Note: the PDK is modified. The flow below ran on ASAP7 with modified .lib files, in which the cells' delays, pin capacitances and power were randomly rescaled. The results are therefore not those of the original ASAP7. The other PDK files (.lef, .gds, wire RC) are unchanged.

--- config.mk ---
export PLATFORM = asap7
export DESIGN_NAME = r6_out_serializer
export DESIGN_NICKNAME = d
export VERILOG_FILES = /design/src/rtl/r6_out_serializer.sv
export SDC_FILE = /design/constraint.sdc
export NUM_CORES = 1
export LEC_CHECK = 0
export BUFFER_PORTS_ARGS = -buffer_cell BUFx3_ASAP7_75t_R
export CORE_MARGIN = 1
export CORE_UTILIZATION = 55
export CORNER = TC
export CTS_CLUSTER_DIAMETER = 8
export DETAILED_ROUTE_END_ITERATION = 8
export GPL_TIMING_DRIVEN = 0
export HOLD_SLACK_MARGIN = 15.0
export PLACE_DENSITY = 0.81
export SLEW_MARGIN = 40
export SYNTH_ARGS = -nofsm -noshare
export SYNTH_HDL_FRONTEND = slang
export SYNTH_SLANG_ARGS = --single-unit
export TC_NLDM_LIB_FILES = /design/modified/asap7sc7p5t_AO_RVT_TT_nldm_211120.lib /design/modified/asap7sc7p5t_INVBUF_RVT_TT_nldm_220122.lib /design/modified/asap7sc7p5t_OA_RVT_TT_nldm_211120.lib /design/modified/asap7sc7p5t_SIMPLE_RVT_TT_nldm_211120.lib /design/modified/asap7sc7p5t_SEQ_RVT_TT_nldm_220123.lib
--- constraint.sdc ---
# times in ps, capacitances in fF
create_clock -name clk -period 330 [get_ports clk]
set_clock_uncertainty 10 [all_clocks]
set_input_delay 33 -clock clk [delete_from_list [all_inputs] [get_ports clk]]
set_output_delay 33 -clock clk [all_outputs]
set_load 1 [all_outputs]
--- src/rtl/r6_out_serializer.sv ---
// Radix-6 frame unloader: captures six complex lanes per input handshake and emits them lane 0 first.
// First beat appears the cycle after capture; out_ready=0 freezes all outputs; the last-beat accept can take the next frame.
module r6_out_serializer #(
   parameter int W     = 32,
   parameter int LANES = 6
) (
   input  logic               clk,
   input  logic               rst,
   input  logic               in_valid,
   output logic               in_ready,
   input  logic [LANES*W-1:0] in_re,
   input  logic [LANES*W-1:0] in_img,
   output logic               out_valid,
   input  logic               out_ready,
   output logic [W-1:0]       out_re,
   output logic [W-1:0]       out_img,
   output logic [2:0]         out_idx,
   output logic               out_last
);
   localparam logic [2:0] LAST_IDX = 3'(LANES - 1);

   typedef enum logic {IDLE, SEND} state_t;

   state_t             state_q;
   logic [LANES*W-1:0] hold_re_q, hold_img_q;
   logic               out_valid_q, out_last_q;
   logic [W-1:0]       out_re_q, out_img_q;
   logic [2:0]         out_idx_q;

   logic [2:0]         idx_d;
   logic [W-1:0]       re_d, img_d;
   logic               take;

   // A new frame may enter while idle, or on the very edge that retires the last lane.
   assign in_ready = ~rst & ((state_q == IDLE) |
                             ((state_q == SEND) & (out_idx_q == LAST_IDX) & out_ready));
   assign take     = in_valid & in_ready;
   assign idx_d    = out_idx_q + 3'd1;

   always_comb begin
      re_d  = '0;
      img_d = '0;
      for (int k = 0; k < LANES; k++) begin
         if (idx_d == 3'(k)) begin
            re_d  = hold_re_q[k*W +: W];
            img_d = hold_img_q[k*W +: W];
         end
      end
   end

   always_ff @(posedge clk) begin
      if (rst) begin
         state_q     <= IDLE;
         hold_re_q   <= '0;
         hold_img_q  <= '0;
         out_valid_q <= 1'b0;
         out_re_q    <= '0;
         out_img_q   <= '0;
         out_idx_q   <= '0;
         out_last_q  <= 1'b0;
      end else if (take) begin
         state_q     <= SEND;
         hold_re_q   <= in_re;
         hold_img_q  <= in_img;
         out_valid_q <= 1'b1;
         out_re_q    <= in_re[W-1:0];
         out_img_q   <= in_img[W-1:0];
         out_idx_q   <= '0;
         out_last_q  <= 1'b0;
      end else if ((state_q == SEND) && out_ready) begin
         if (out_idx_q == LAST_IDX) begin
            state_q     <= IDLE;
            out_valid_q <= 1'b0;
            out_idx_q   <= '0;
            out_last_q  <= 1'b0;
         end else begin
            out_idx_q  <= idx_d;
            out_re_q   <= re_d;
            out_img_q  <= img_d;
            out_last_q <= (idx_d == LAST_IDX);
         end
      end
   end

   assign out_valid = out_valid_q;
   assign out_re    = out_re_q;
   assign out_img   = out_img_q;
   assign out_idx   = out_idx_q;
   assign out_last  = out_last_q;
endmodule
--- asap7_excerpts/config.mk ---
# From asap7/config.mk (excerpt)
# A value set with ?= is a default, which the design's own settings replace.
export DONT_USE_CELLS          = *x1p*_ASAP7* *xp*_ASAP7*
export DONT_USE_CELLS          += SDF* ICG*
export MIN_ROUTING_LAYER       ?= M2
export MIN_CLK_ROUTING_LAYER   ?= M4
export MAX_ROUTING_LAYER       ?= M7
--- asap7_excerpts/tech.lef ---
# From asap7/lef/asap7_tech_1x_201209.lef (excerpt)
LAYER M1
  TYPE ROUTING ;
  DIRECTION VERTICAL ;
  PITCH 0.036 ;
  WIDTH 0.018 ;
END M1
LAYER M2
  TYPE ROUTING ;
  DIRECTION HORIZONTAL ;
  WIDTH 0.018 ;
  PITCH 0.045 0.036 ;
END M2
LAYER M3
  TYPE ROUTING ;
  DIRECTION VERTICAL ;
  PITCH 0.036 ;
  WIDTH 0.018 ;
END M3
LAYER M4
  TYPE ROUTING ;
  DIRECTION HORIZONTAL ;
  PITCH 0.048 ;
  WIDTH 0.024 ;
END M4
LAYER M5
  TYPE ROUTING ;
  DIRECTION VERTICAL ;
  PITCH 0.048 ;
  WIDTH 0.024 ;
END M5
LAYER M6
  TYPE ROUTING ;
  DIRECTION HORIZONTAL ;
  PITCH 0.064 ;
  WIDTH 0.032 ;
END M6
LAYER M7
  TYPE ROUTING ;
  DIRECTION VERTICAL ;
  PITCH 0.064 ;
  WIDTH 0.032 ;
  TYPE ROUTING ;
  DIRECTION VERTICAL ;
END M7
# From asap7/lef/asap7sc7p5t_28_R_1x_220121a.lef (excerpt)
SITE asap7sc7p5t
  CLASS CORE ;
  SIZE 0.054 BY 0.270 ;
END asap7sc7p5t
--- asap7_excerpts/setRC.tcl ---
# From asap7/setRC.tcl (excerpt)
# Resistance in kohm and capacitance in fF, per um of wire. Final timing uses extracted values instead.
set_layer_rc -layer M2 -resistance 4.62311E-02 -capacitance 1.84542E-01
set_layer_rc -layer M3 -resistance 3.63251E-02 -capacitance 1.53955E-01
set_layer_rc -layer M4 -resistance 2.03083E-02 -capacitance 1.89434E-01
set_layer_rc -layer M5 -resistance 1.93005E-02 -capacitance 1.71593E-01
set_layer_rc -layer M6 -resistance 1.18619E-02 -capacitance 1.76146E-01
set_layer_rc -layer M7 -resistance 1.25311E-02 -capacitance 1.47030E-01
set_wire_rc -signal -resistance 3.23151E-02 -capacitance 1.73323E-01
set_wire_rc -clock -resistance 5.13971E-02 -capacitance 1.44549E-01
--- asap7_excerpts/modified/cells.lib ---
/* Modified .lib (not the original ASAP7 values) */
/* Excerpt of the modified library that the flow read. It holds, for a selection of cell families,
   the type with the most instances after synthesis of the first run. It also covers part of the
   worst setup path after synthesis of the first run. Delay tables are given for some arcs of that
   path, cut to the rows and columns near its slews and loads. Where several tables fit an arc's
   edges, the slowest sets its delay; tables that set no delay on this path are left out. The other
   tables are samples, cut to their first index points. All files have the units and conditions of
   the first. Other cells, attributes and tables are omitted. */
/* /design/modified/asap7sc7p5t_AO_RVT_TT_nldm_211120.lib (modified) */
library (asap7sc7p5t_AO_RVT_TT_nldm_211120) {
  delay_model : table_lookup;
  capacitive_load_unit (1,ff);
  leakage_power_unit : "1pW";
  time_unit : "1ps";
  voltage_unit : "1V";
  nom_voltage : 0.7;
  lu_table_template (delay_template_7x7_x1) {
    variable_1 : input_net_transition;
    variable_2 : total_output_net_capacitance;
  }
  power_lut_template (power_template_7x7_x1) {
    variable_1 : input_transition_time;
    variable_2 : total_output_net_capacitance;
  }
  cell (AO21x1_ASAP7_75t_R) {
    area : 0.08748;
    pin (Y) {
      direction : output;
      function : "(A1 * A2) + (B)";
      timing () {
        related_pin : "B";
        timing_sense : positive_unate;
        timing_type : combinational;
        when : "(!A1 * A2)";
        cell_rise (delay_template_7x7_x1) {
          index_1 ("20, 40");
          index_2 ("1.44, 2.88, 5.76");
          values ( \
            "12.5182, 15.9194, 22.5745", \
            "14.9518, 18.3896, 25.0705" \
          );
        }
      }
    }
    pin (A1) {
      direction : input;
      capacitance : 0.511543;
    }
    pin (A2) {
      direction : input;
      capacitance : 0.524418;
    }
    pin (B) {
      direction : input;
      capacitance : 0.525078;
    }
  }
  cell (AO32x1_ASAP7_75t_R) {
    area : 0.11664;
    leakage_power () {
      value : 72.5583;
    }
    pin (Y) {
      direction : output;
      function : "(A1 * A2 * A3) + (B1 * B2)";
      internal_power () {
        related_pin : "B2";
        when : "(!A1 * !A2 * !A3 * B1)";
        rise_power (power_template_7x7_x1) {
          index_1 ("5, 10, 20");
          index_2 ("0.72, 1.44, 2.88");
          values ( \
            "0.175673, 0.182045, 0.18861", \
            "0.171357, 0.177655, 0.184386", \
            "0.164734, 0.169439, 0.174413" \
          );
        }
      }
    }
    pin (A1) {
      direction : input;
      capacitance : 0.462207;
    }
    pin (A2) {
      direction : input;
      capacitance : 0.383522;
    }
    pin (A3) {
      direction : input;
      capacitance : 0.428101;
    }
    pin (B1) {
      direction : input;
      capacitance : 0.407607;
    }
    pin (B2) {
      direction : input;
      capacitance : 0.369042;
    }
  }
}
/* /design/modified/asap7sc7p5t_INVBUF_RVT_TT_nldm_220122.lib (modified) */
library (asap7sc7p5t_INVBUF_RVT_TT_nldm_211120) {
  lu_table_template (delay_template_7x7_x1) {
    variable_1 : input_net_transition;
    variable_2 : total_output_net_capacitance;
  }
  power_lut_template (power_template_7x7_x1) {
    variable_1 : input_transition_time;
    variable_2 : total_output_net_capacitance;
  }
  cell (BUFx2_ASAP7_75t_R) {
    area : 0.0729;
    leakage_power () {
      value : 100.955;
    }
    pin (Y) {
      direction : output;
      function : "A";
      timing () {
        related_pin : "A";
        timing_sense : positive_unate;
        timing_type : combinational;
        cell_rise (delay_template_7x7_x1) {
          index_1 ("10, 20");
          index_2 ("5.76, 11.52, 23.04");
          values ( \
            "15.6095, 21.9386, 34.495", \
            "17.3443, 23.6719, 36.2543" \
          );
        }
      }
      internal_power () {
        related_pin : "A";
        rise_power (power_template_7x7_x1) {
          index_1 ("5, 10, 20");
          index_2 ("1.44, 2.88");
          values ( \
            "0.324993, 0.340534", \
            "0.318177, 0.332428", \
            "0.303989, 0.313087" \
          );
        }
      }
    }
    pin (A) {
      direction : input;
      capacitance : 0.491537;
    }
  }
  cell (INVx1_ASAP7_75t_R) {
    area : 0.04374;
    leakage_power () {
      value : 21.4867;
    }
    pin (Y) {
      direction : output;
      function : "!A";
    }
    pin (A) {
      direction : input;
      capacitance : 0.725316;
    }
  }
  cell (INVx2_ASAP7_75t_R) {
    area : 0.05832;
    pin (Y) {
      direction : output;
      function : "!A";
      timing () {
        related_pin : "A";
        timing_sense : negative_unate;
        timing_type : combinational;
        cell_fall (delay_template_7x7_x1) {
          index_1 ("40, 80");
          index_2 ("2.88, 5.76, 11.52");
          values ( \
            "16.2382, 22.7776, 32.6773", \
            "21.5317, 30.6821, 43.9638" \
          );
        }
      }
    }
    pin (A) {
      direction : input;
      capacitance : 1.39559;
    }
  }
}
/* /design/modified/asap7sc7p5t_OA_RVT_TT_nldm_211120.lib (modified) */
library (asap7sc7p5t_OA_RVT_TT_nldm_211120) {
  lu_table_template (delay_template_7x7_x1) {
    variable_1 : input_net_transition;
    variable_2 : total_output_net_capacitance;
  }
  cell (OAI22x1_ASAP7_75t_R) {
    area : 0.1458;
    leakage_power () {
      value : 123.161;
    }
    pin (Y) {
      direction : output;
      function : "(!A1 * !A2) + (!B1 * !B2)";
      timing () {
        related_pin : "A1";
        timing_sense : negative_unate;
        timing_type : combinational;
        cell_rise (delay_template_7x7_x1) {
          index_1 ("5, 10");
          index_2 ("0.72, 1.44, 2.88");
          values ( \
            "6.81391, 8.76454, 12.5732", \
            "7.63594, 9.59237, 13.4321" \
          );
        }
      }
    }
    pin (A1) {
      direction : input;
      capacitance : 1.16659;
    }
    pin (A2) {
      direction : input;
      capacitance : 1.31694;
    }
    pin (B1) {
      direction : input;
      capacitance : 1.06684;
    }
    pin (B2) {
      direction : input;
      capacitance : 1.22275;
    }
  }
}
/* /design/modified/asap7sc7p5t_SIMPLE_RVT_TT_nldm_211120.lib (modified) */
library (asap7sc7p5t_SIMPLE_RVT_TT_nldm_211120) {
  lu_table_template (delay_template_7x7_x1) {
    variable_1 : input_net_transition;
    variable_2 : total_output_net_capacitance;
  }
  cell (AND4x1_ASAP7_75t_R) {
    area : 0.10206;
    leakage_power () {
      value : 58.0405;
    }
    pin (Y) {
      direction : output;
      function : "(A * B * C * D)";
      timing () {
        related_pin : "D";
        timing_sense : positive_unate;
        timing_type : combinational;
        cell_rise (delay_template_7x7_x1) {
          index_1 ("10, 20");
          index_2 ("0.72, 1.44");
          values ( \
            "21.9578, 24.953", \
            "23.0799, 26.0702" \
          );
        }
      }
    }
    pin (A) {
      direction : input;
      capacitance : 0.784898;
    }
    pin (B) {
      direction : input;
      capacitance : 0.729328;
    }
    pin (C) {
      direction : input;
      capacitance : 0.725081;
    }
    pin (D) {
      direction : input;
      capacitance : 0.749468;
    }
  }
  cell (NAND2x1_ASAP7_75t_R) {
    area : 0.08748;
    leakage_power () {
      value : 41.056;
    }
    pin (Y) {
      direction : output;
      function : "(!A) + (!B)";
      timing () {
        related_pin : "A";
        timing_sense : negative_unate;
        timing_type : combinational;
        cell_rise (delay_template_7x7_x1) {
          index_1 ("10, 20");
          index_2 ("2.88, 5.76, 11.52");
          values ( \
            "17.9879, 27.8522, 47.4852", \
            "21.1458, 31.0095, 50.6401" \
          );
        }
      }
    }
    pin (A) {
      direction : input;
      capacitance : 1.31694;
    }
    pin (B) {
      direction : input;
      capacitance : 1.31714;
    }
  }
  cell (NOR2x1_ASAP7_75t_R) {
    area : 0.08748;
    leakage_power () {
      value : 47.5964;
    }
    pin (Y) {
      direction : output;
      function : "(!A * !B)";
      timing () {
        related_pin : "A";
        timing_sense : negative_unate;
        timing_type : combinational;
        cell_rise (delay_template_7x7_x1) {
          index_1 ("5, 10");
          index_2 ("0.72, 1.44, 2.88");
          values ( \
            "6.64724, 8.65669, 12.6153", \
            "7.72415, 9.74946, 13.7287" \
          );
        }
      }
    }
    pin (A) {
      direction : input;
      capacitance : 1.16158;
    }
    pin (B) {
      direction : input;
      capacitance : 1.17993;
    }
  }
  cell (OR3x1_ASAP7_75t_R) {
    area : 0.08748;
    leakage_power () {
      value : 55.3204;
    }
    pin (Y) {
      direction : output;
      function : "(A) + (B) + (C)";
      timing () {
        related_pin : "A";
        timing_sense : positive_unate;
        timing_type : combinational;
        cell_rise (delay_template_7x7_x1) {
          index_1 ("5, 10");
          index_2 ("0.72, 1.44, 2.88");
          values ( \
            "11.9742, 14.7285, 19.9626", \
            "13.4824, 16.2314, 21.4738" \
          );
        }
      }
    }
    pin (A) {
      direction : input;
      capacitance : 0.526443;
    }
    pin (B) {
      direction : input;
      capacitance : 0.492225;
    }
    pin (C) {
      direction : input;
      capacitance : 0.49248;
    }
  }
  cell (XNOR2x2_ASAP7_75t_R) {
    area : 0.16038;
    leakage_power () {
      value : 118.269;
    }
    pin (Y) {
      direction : output;
      function : "(A * B) + (!A * !B)";
      timing () {
        related_pin : "A";
        timing_sense : positive_unate;
        timing_type : combinational;
        when : "B";
        cell_rise (delay_template_7x7_x1) {
          index_1 ("5, 10");
          index_2 ("1.44, 2.88");
          values ( \
            "11.3955, 13.3186", \
            "11.9963, 13.9192" \
          );
        }
      }
    }
    pin (A) {
      direction : input;
      capacitance : 1.13801;
    }
    pin (B) {
      direction : input;
      capacitance : 1.10021;
    }
  }
}
/* /design/modified/asap7sc7p5t_SEQ_RVT_TT_nldm_220123.lib (modified) */
library (asap7sc7p5t_SEQ_RVT_TT_nldm_220123) {
  lu_table_template (delay_template_7x7) {
    variable_1 : input_net_transition;
    variable_2 : total_output_net_capacitance;
  }
  power_lut_template (passive_power_template_7x1) {
    variable_1 : input_transition_time;
  }
  cell (DFFHQNx1_ASAP7_75t_R) {
    area : 0.2916;
    leakage_power () {
      value : 101.084;
    }
    pin (QN) {
      direction : output;
      function : "IQN";
      timing () {
        related_pin : "CLK";
        timing_sense : non_unate;
        timing_type : rising_edge;
        cell_rise (delay_template_7x7) {
          index_1 ("5, 10, 20");
          index_2 ("1.44, 2.88, 5.76, 11.52");
          values ( \
            "42.9596, 49.5468, 60.5921, 80.2089", \
            "44.3965, 50.9851, 62.0289, 81.6458", \
            "47.102, 53.6899, 64.7346, 84.3512" \
          );
        }
      }
    }
    pin (CLK) {
      direction : input;
      capacitance : 0.43201;
      internal_power () {
        when : "(!D * !QN)";
        fall_power (passive_power_template_7x1) {
          index_1 ("5, 10, 20");
          values ( \
            "0.659913, 0.655966, 0.649182" \
          );
        }
      }
    }
    pin (D) {
      direction : input;
      capacitance : 0.508528;
    }
    ff (IQN,IQNN) {
      clocked_on : "CLK";
      next_state : "!D";
    }
  }
}
Results with the modified .lib:
# Yosys cells after proc, flatten, opt, wreduce, memory -nomap -nowiden

Index checks and enable logic that the tools add are counted.

Register bits after elaboration: 453
Input port bits: 388
Output and inout bits: 70

Add/sub/neg operators: 1
Equality and inequality tests: 7
Mux-type cells: 23
Bitwise logic cells: 7
Reductions and logical operators: 7

Operators with widths:

| operator            | count |
|---|---|
| $mux 32             | 18 |
| $eq 3x3->1 const B  | 3 |
| $eq 3x2->1 const B  | 2 |
| $and 1x1->1         | 4 |
| $mux 1              | 4 |
| $reduce_and 2->1    | 2 |
| $reduce_bool 2->1   | 2 |
| $add 3x1->3 const B | 1 |
| $eq 3x1->1 const B  | 1 |
| $logic_not 3->1     | 1 |
| $mux 3              | 1 |
| $ne 2x2->1 const B  | 1 |
| $not 1->1           | 2 |
| $reduce_or 2->1     | 1 |
| $logic_and 1x1->1   | 1 |
| $or 1x1->1          | 1 |

# Longest topological paths before layout

Gate-level depths: netlist of the first run.

Word-level depth: 11
Depth in mapped cells: 9
Depth with buffers taken out: 5

# Worst setup path after synthesis of the first run

OpenSTA, ideal clock, no wires.

Kind: register to register
Start point: register, netlist name out_valid
End point: register out_img_q[10] (netlist: out_img[10])
Arrival time: 175.5 ps
Path slack: 132.5 ps
Stages on the path, launching flop included: 8
Buffers on the path: 2
Clock period less this slack: 197.5 ps
Cells stage by stage: DFFHQNx1 > INVx2 > NAND2x1 > AO21x1 > BUFx2 > BUFx3 > AND4x1 > AO221x1

RTL lines:

| element              | RTL line | RTL |
|---|---|---|
| to (signal assigned) | 67       | `out_img_q <= in_img[W-1:0];` |
| to (signal assigned) | 79       | `out_img_q <= img_d;` |
| to (decl)            | 27       | `logic [W-1:0] out_re_q, out_img_q;` |

# Worst setup path after layout of the first run

Start point: register out_idx_q[0] (netlist: out_idx[0])
End point: output port in_ready

Cells in the longest elaborated chain, start to end: 5

RTL lines:

| element                   | RTL line | RTL |
|---|---|---|
| from (decl)               | 28       | `logic [2:0] out_idx_q;` |
| from (signal assigned)    | 77       | `out_idx_q <= idx_d;` |
| $eq 3x3->1                | 36       | `((state_q == SEND) & (out_idx_q == LAST_IDX) & out_ready));` |
| $and 1x1->1 (2 in series) | 36       |  |
| $or 1x1->1                | 35       | `assign in_ready = ~rst & ((state_q == IDLE) \|` |
| $and 1x1->1               | 35       |  |
| to (decl)                 | 10       | `output logic in_ready,` |

Every way passes these cells.

# Use of the excerpt's cells after synthesis of the first run

Instances and area:

| cell type                     | count | area of all instances (um^2) |
|---|---|---|
| BUFx2                         | 565   | 41.188 |
| DFFHQNx1                      | 453   | 132.095 |
| INVx1                         | 450   | 19.683 |
| AO32x1                        | 414   | 48.289 |
| AO21x1                        | 81    | 7.086 |
| NOR2x1                        | 75    | 6.561 |
| AND4x1                        | 64    | 6.532 |
| OAI22x1                       | 58    | 8.456 |
| NAND2x1                       | 24    | 2.100 |
| OR3x1                         | 10    | 0.875 |
| INVx2                         | 2     | 0.117 |
| XNOR2x2                       | 1     | 0.160 |
| types not in the excerpt (17) | 202   | 26.229 |
| all cells                     | 2399  | 299.371 |

# Slew, load and delay along the worst setup path after synthesis of the first run

OpenSTA, ideal clock, no wires.

Kind: register to register
Launch clock arrival: 0.0 ps

Arcs:

| cell type | arc       | edges        | slew at the input (ps) | load capacitance (fF) | cell delay (ps) |
|---|---|---|---|---|---|
| DFFHQNx1  | CLK to QN | rise to rise | 0.0                    | 4.32                  | 53.6 |
| INVx2     | A to Y    | rise to fall | 40.7                   | 3.55                  | 17.9 |
| NAND2x1   | A to Y    | fall to rise | 19.8                   | 3.98                  | 24.9 |
| AO21x1    | B to Y    | rise to rise | 36.5                   | 1.67                  | 15.1 |
| BUFx2     | A to Y    | rise to rise | 11.1                   | 6.47                  | 16.6 |
| BUFx3     | A to Y    | rise to rise | 17.6                   | 7.49                  | 15.7 |
| AND4x1    | D to Y    | rise to rise | 14.3                   | 0.44                  | 21.3 |
| AO221x1   | C to Y    | rise to rise | 8.8                    | 0.51                  | 10.5 |

Arrival time: 175.5 ps
Data required time: 308.0 ps
Path slack: 132.5 ps

Results with the modified .lib:
==> results of run 1 <==
==> power groups by stage <==
| stage | clock (mW) | sequential, mW | combinational [mW] |
|---|---|---|---|
| 3_5_place_dp | 0 | 2.17 | 0.913 |
| 4_1_cts | 2.07 | 2.14 | 1.15 |
| 2_1_floorplan | 0 | 2.17 | 0.597 |
| 5_1_grt | 2.13 | 2.14 | 1.50 |
| 3_3_place_gp | 0 | 2.17 | 0.905 |
| 6_report | 2.11 | 2.14 | 1.49 |
==> final cells by class <==
cell class,count,area [um^2]
fill,1754,81.74
tap,172,5.016
multi-input combinational,891,102.7
buffer,601,44.60
timing repair buffer,1819,139.3
clock buffer,36,11.01
sequential,453,132.1
clock inverter,22,4.024
inverter,454,19.99
==> worst max-delay path, cell delays in order (launching register included) <==
cell      delay [ps]
DFFHQNx1          42
BUFx6f            13
INVx5             10
AND4x2            30
NOR2x1            11
NOR2x1            23
BUFx2             22
BUFx3             16
BUFx3             11
==> logic make-up after synthesis <==
kind of cell	count (synthesis)	share of synthesized area
simple gates	192	0.05951
xor+xnor	1	0.0005357
flops	453	0.4412
buf+inv	1055	0.2158
compound gates	698	0.2830
==> cell usage in the layout (no fill, tap or decap), drive strengths merged <==
| cell | count |
|---|---|
| OAI22 | 58 |
| OR2 | 1 |
| OA22 | 7 |
| DFFHQN | 453 |
| AND2 | 14 |
| AND3 | 3 |
| INV | 469 |
| OAI21 | 2 |
| NOR2 | 75 |
| OA21 | 2 |
| OA222 | 7 |
| AO32 | 414 |
| AO21 | 81 |
| XNOR2 | 1 |
| OA211 | 12 |
| CKINVDC | 7 |
| BUF | 2456 |
| AOI211 | 1 |
| AND4 | 65 |
| AO221 | 114 |
| NAND2 | 24 |
| OR3 | 10 |
==> final timing paths <==
| check | depth (start not counted) | to | slack [ps] |
|---|---|---|---|
| max reg2reg | 11 | hold_img_q[145] | 72 |
| max | 8 | in_ready | 44 |
| min | 3 | hold_img_q[185] | -15 |
| min reg2reg | 3 | hold_img_q[33] | 46 |
==> layer usage <==
layer | vias to the layer above | wire length, um | global-route usage
M1 | 11870 | - | -
M2 | 17410 | 3232 | 0.3932
M3 | 4755 | 6688 | 0.4205
M4 | 1086 | 2462 | 0.07311
M5 | 30 | 1115 | 0.06548
M6 | 4 | 16 | 0
M7 | - | 19 | 0.001481
==> stage by stage <==
step / power, mW / utilization / hold WS (ps)
after floorplan: 2.762 / - / 28.16
after global placement: 3.077 / 0.6372 / 36.74
after detailed placement: 3.088 / 0.6372 / 36.87
after CTS: 5.355 / 0.7484 / -16.10
after global routing: 5.775 / 0.8488 / -15.47
final: 5.746 / 0.8488 / -14.55
==> registers in the layout, summed over array words and instances (netlist names) <==
name / cells
out_last: 1
out_re: 32
out_img: 32
out_idx: 3
hold_re_q: 192
hold_img_q: 192
out_valid: 1
==> results.sh, run 1 <==
export IMPL_boundaryPins=458
export IMPL_gr_usage_all_layers=0.1961
export IMPL_final_period_utilization=0.8681
export IMPL_drive_gt1_frac=0.5910
export IMPL_hold_ws_ps=-14.55
export IMPL_ys_top_cells_by_count="565 x BUFx2, 453 x DFFHQNx1, 450 x INVx1"
export IMPL_coreArea_um2=540.4
export IMPL_synth_distinct_cells=29
export IMPL_synth_yosys_seq_area_share=0.4412
export IMPL_grt_ovfl_total=0
export IMPL_gp_congestion=0.6345
export IMPL_endpoint_kind="primary output"
export IMPL_drt_iter0_drc=1195
export IMPL_synth_top_flop_cell="DFFHQNx1"
export IMPL_maxSlewViolCount=0
export IMPL_critPathArrivalTime_ps=243
export IMPL_switching_share=0.2103
export IMPL_htreeDepth=1
export IMPL_intPower_mw=4.537
export IMPL_rsz0062_at_grt="false"
export IMPL_numCtsBuffers=31
export IMPL_ys_ff_latch=453
export IMPL_post_route_min_period_ps=286.5
export IMPL_worst_ep_required_time_ps=287
export IMPL_yosysMostFrequentCell="BUFx2"
export IMPL_die_w_um=25.33
export IMPL_syn_to_final_growth_pct=53.22
export IMPL_tightest_slew_ps=88.06
export IMPL_ant_nets=0
export IMPL_yosysTopAreaCellShare=0.4412
export IMPL_clock_path_buffers=3
export IMPL_tns_ps=0
export IMPL_start_kind="flop"
export IMPL_postCtsSetupRepairBufs=0
export IMPL_cts_tree="built"
export IMPL_leakagePower_nw=283.3
export IMPL_syn_inst=2399
export IMPL_die_area_um2=641.6
export IMPL_syn_cell_area_um2=299.4
export IMPL_setup_ws_ps=43.54
export IMPL_finalSetupViolations=0
export IMPL_avgSynthCellArea_um2=0.1248
export IMPL_grt_max_degree=25
export IMPL_final_cells=4448
export IMPL_ys_async_sr_fraction=0
export IMPL_power_density_mw_per_mm2=12530
export IMPL_via_per_inst=7.903
export IMPL_synth_area_leaders="DFFHQNx1 44%, AO32x1 16%, BUFx2 14%"
export IMPL_start_util=0.5540
export IMPL_hold_path_class="primary input to flop"
export IMPL_wire_per_inst_um=3.043
export IMPL_holdBufCountCts=618
export IMPL_synth_area_leader_cell="DFFHQNx1"
export IMPL_numClockSinks=453
export IMPL_insertion_delay_ps=57
export IMPL_dp_slack_ps=102.4
export IMPL_dieHeight_um=25.33
export IMPL_worstSetupPathType="flop to primary output"
export IMPL_routed_wl_mm=13.54
export IMPL_crit_fanout=10
export IMPL_power_frac_seq=0.373
export IMPL_grt_pass1_wl_mm=15.42
export IMPL_fmax_mhz=3491
export IMPL_crit_path_start="out_idx[0]"
export IMPL_drt_pass1_iterations=6
export IMPL_final_cell_area_um2=458.7
export IMPL_num_rows=86
export IMPL_worstHoldStart="in_img[185]"
export IMPL_nets=4639
export IMPL_violations="negative hold slack"
export IMPL_yosysWarnings=1
export IMPL_ir_drop_mv=6.911
export IMPL_p_switching_mw=1.208
export IMPL_via_count=35150
export IMPL_grt_pass1_vias=27110
export IMPL_drc=0
export IMPL_dp_cells=3028
export IMPL_clk_pin_slew_worst_paths_ps=10
export IMPL_dp_hpwl_mm=7.568
export IMPL_port_buffers=457
export IMPL_diodes=0
export IMPL_drv_cap=0
export IMPL_comb_power_share=0.259
export IMPL_p_clk_frac=0.368
export IMPL_cts_resized=0
export IMPL_run_status="finished, violations left"
export IMPL_synth_nets=2787
export IMPL_final_hold_violation_count=35
export IMPL_cts_root_buf="BUFx8"
export IMPL_place_area_um2=344.4
export IMPL_rr_startpoint="out_idx[0]"
export IMPL_slew_headroom=0.7248
(Power assumes the default switching activity.)
==> inputs of run 2 (changes only) <==
--- a/config.mk
+++ b/config.mk
@@ -13,7 +13,7 @@
 export DETAILED_ROUTE_END_ITERATION = 8
 export GPL_TIMING_DRIVEN = 0
 export HOLD_SLACK_MARGIN = 15.0
-export PLACE_DENSITY = 0.81
+export PLACE_DENSITY = 0.82
 export SLEW_MARGIN = 40
 export SYNTH_ARGS = -nofsm -noshare
 export SYNTH_HDL_FRONTEND = slang
Results with the modified .lib:
==> run 2 against run 1 <==
The run now ends clean. Clock-buffer cell count increased by 4. Largest power group unchanged. Power decreased by 1.3%. Largest cell class unchanged. Non-clock buffer count decreased by 144. First-iteration DRC count decreased by 19%.
==> results.sh, run 2 (same netlist as run 1, synthesis figures left out) <==
export IMPL_worstSetupPathType="flop to primary output"
export IMPL_syn_to_final_growth_pct=49.60
export IMPL_ant_nets=0
export IMPL_num_rows=86
export IMPL_r2r_cells=8
export IMPL_drt_iter0_drc=965
export IMPL_multi_input_area_um2=102.7
export IMPL_grt_pass1_vias=27360
export IMPL_rsz0062_at_grt="false"
export IMPL_dp_hpwl_mm=7.556
export IMPL_insertion_delay_ps=51
export IMPL_maxSlewViolCount=0
export IMPL_regArea_um2=132.1
export IMPL_hold_path_class="primary input to flop"
export IMPL_gr_usage_all_layers=0.2017
export IMPL_finalSetupViolations=0
export IMPL_postCtsSetupRepairBufs=0
export IMPL_post_route_min_period_ps=273.0
export IMPL_clock_path_buffers=3
export IMPL_leakagePower_nw=269.6
export IMPL_top_regs="hold_img_q (192), hold_re_q (192)"
export IMPL_power_mw=5.671
export IMPL_final_period_utilization=0.8273
export IMPL_rrSetupSlack_ps=85
export IMPL_die_w_um=25.33
export IMPL_final_hold_violation_count=0
export IMPL_hold_path_depth=6
export IMPL_mostFrequentLayoutCell="BUFx2"
export IMPL_power_density_mw_per_mm2=12660
export IMPL_tns_ps=0
export IMPL_gp_congestion=0.6355
export IMPL_drv_cap=0
export IMPL_dp_slack_ps=104.0
export IMPL_endpoint_kind="primary output"
export IMPL_slew_headroom=0.7063
export IMPL_via_per_inst=8.036
export IMPL_nets=4499
export IMPL_worst_ep_required_time_ps=287
export IMPL_dieHeight_um=25.33
export IMPL_routed_wl_mm=13.28
export IMPL_run_status="finished clean"
export IMPL_numCtsBuffers=35
export IMPL_worstHoldStart="in_img[111]"
export IMPL_final_cells=4303
export IMPL_grt_max_degree=25
export IMPL_drt_pass1_iterations=5
export IMPL_clk_pin_slew_worst_paths_ps=21
export IMPL_diodes=0
export IMPL_holdBufCountCts=618
export IMPL_numClockSinks=453
export IMPL_cts_resized=0
export IMPL_final_cell_mix="1785 x BUFx2, 488 x BUFx3, 453 x DFFHQNx1, 450 x INVx1, 414 x AO32x1"
export IMPL_start_util=0.5540
export IMPL_cts_tree="built"
export IMPL_final_cell_area_um2=447.9
export IMPL_via_count=34580
export IMPL_drive_gt1_frac=0.5766
export IMPL_htreeDepth=2
export IMPL_die_area_um2=641.6
export IMPL_min_to="hold_img_q[111]"
export IMPL_setup_ws_ps=57.01
export IMPL_start_kind="flop"
export IMPL_place_area_um2=344.4
export IMPL_critPathArrivalTime_ps=230
export IMPL_grt_ovfl_total=0
export IMPL_drc=0
export IMPL_coreArea_um2=540.4
export IMPL_boundaryPins=458
export IMPL_fmax_mhz=3663
export IMPL_wire_per_inst_um=3.087
export IMPL_rr_startpoint="out_valid"
export IMPL_cts_root_buf="BUFx8"
export IMPL_dp_cells=3028
export IMPL_ir_drop_mv=6.555
export IMPL_crit_fanout=10
export IMPL_tightest_slew_ps=93.97
export IMPL_port_buffers=457
export IMPL_num_fill_cells=1800
export IMPL_rr_endpoint="out_img[19]"
export IMPL_grt_pass1_wl_mm=15.75
run 2: cell types whose count changed in the layout (fill, tap and decap cells not counted), sizes merged:
cell and delta:
INV -5, BUF -140
run 2: critical path: stages, from the launching register on:
cell and delay, ps:
DFFHQNx1 43, BUFx6f 13, INVx4 9, AND4x2 29, NOR2x1 11, NOR2x1 23, BUFx2 22, BUFx3 16
BUFx3 11
run 2: final cells by class:
type | count | share of cell area
well taps | 172 | 0.01120
plain buffers | 601 | 0.09959
clock buffers | 40 | 0.02598
inverters | 454 | 0.04463
clock inverters | 17 | 0.006837
multi-input cells | 891 | 0.2293
repair buffers | 1675 | 0.2875
flip-flops and latches | 453 | 0.2950
run 2: power breakdown:
| part | total (mW) | internal (mW) | leakage (nW) | switching, mW |
|---|---|---|---|---|
| Sequential | 2.15 | 2.07 | 44.7 | 0.0749 |
| Clock | 2.11 | 1.45 | 14.4 | 0.663 |
| Combinational | 1.42 | 1.01 | 210 | 0.408 |
| Total | 5.67 | 4.52 | 270 | 1.15 |
run 2: how the worst max path moves through the flow:
| stage | from | end | slack [ps] | depth (start not counted) |
|---|---|---|---|---|
| floorplan | out_valid | out_img[10] | 132 | 7 |
| global placement | out_valid | out_img[26] | 106 | 7 |
| detailed placement | out_valid | out_re[2] | 104 | 7 |
| CTS | out_idx[2] | in_ready | 57 | 8 |
| global route | out_idx[2] | in_ready | 49 | 8 |
| finish | out_idx[2] | in_ready | 57 | 8 |
run 2: metal layers:
| metal | wire length, um | track usage |
|---|---|---|
| M3 | 6596 | 0.4272 |
| M6 | 22 | 0 |
| M2 | 3117 | 0.3904 |
| M5 | 1042 | 0.07834 |
| M4 | 2492 | 0.08677 |
| M7 | 10 | 0.001394 |
run 2: stage by stage:
| step | hold slack, ps | utilization |
|---|---|---|
| final | 14.19 | 0.8287 |
| after global routing | 15.68 | 0.8287 |
| after CTS | -7.222 | 0.7478 |
| after detailed placement | 36.78 | 0.6372 |
| after global placement | 36.66 | 0.6372 |
| after floorplan | 28.16 | - |
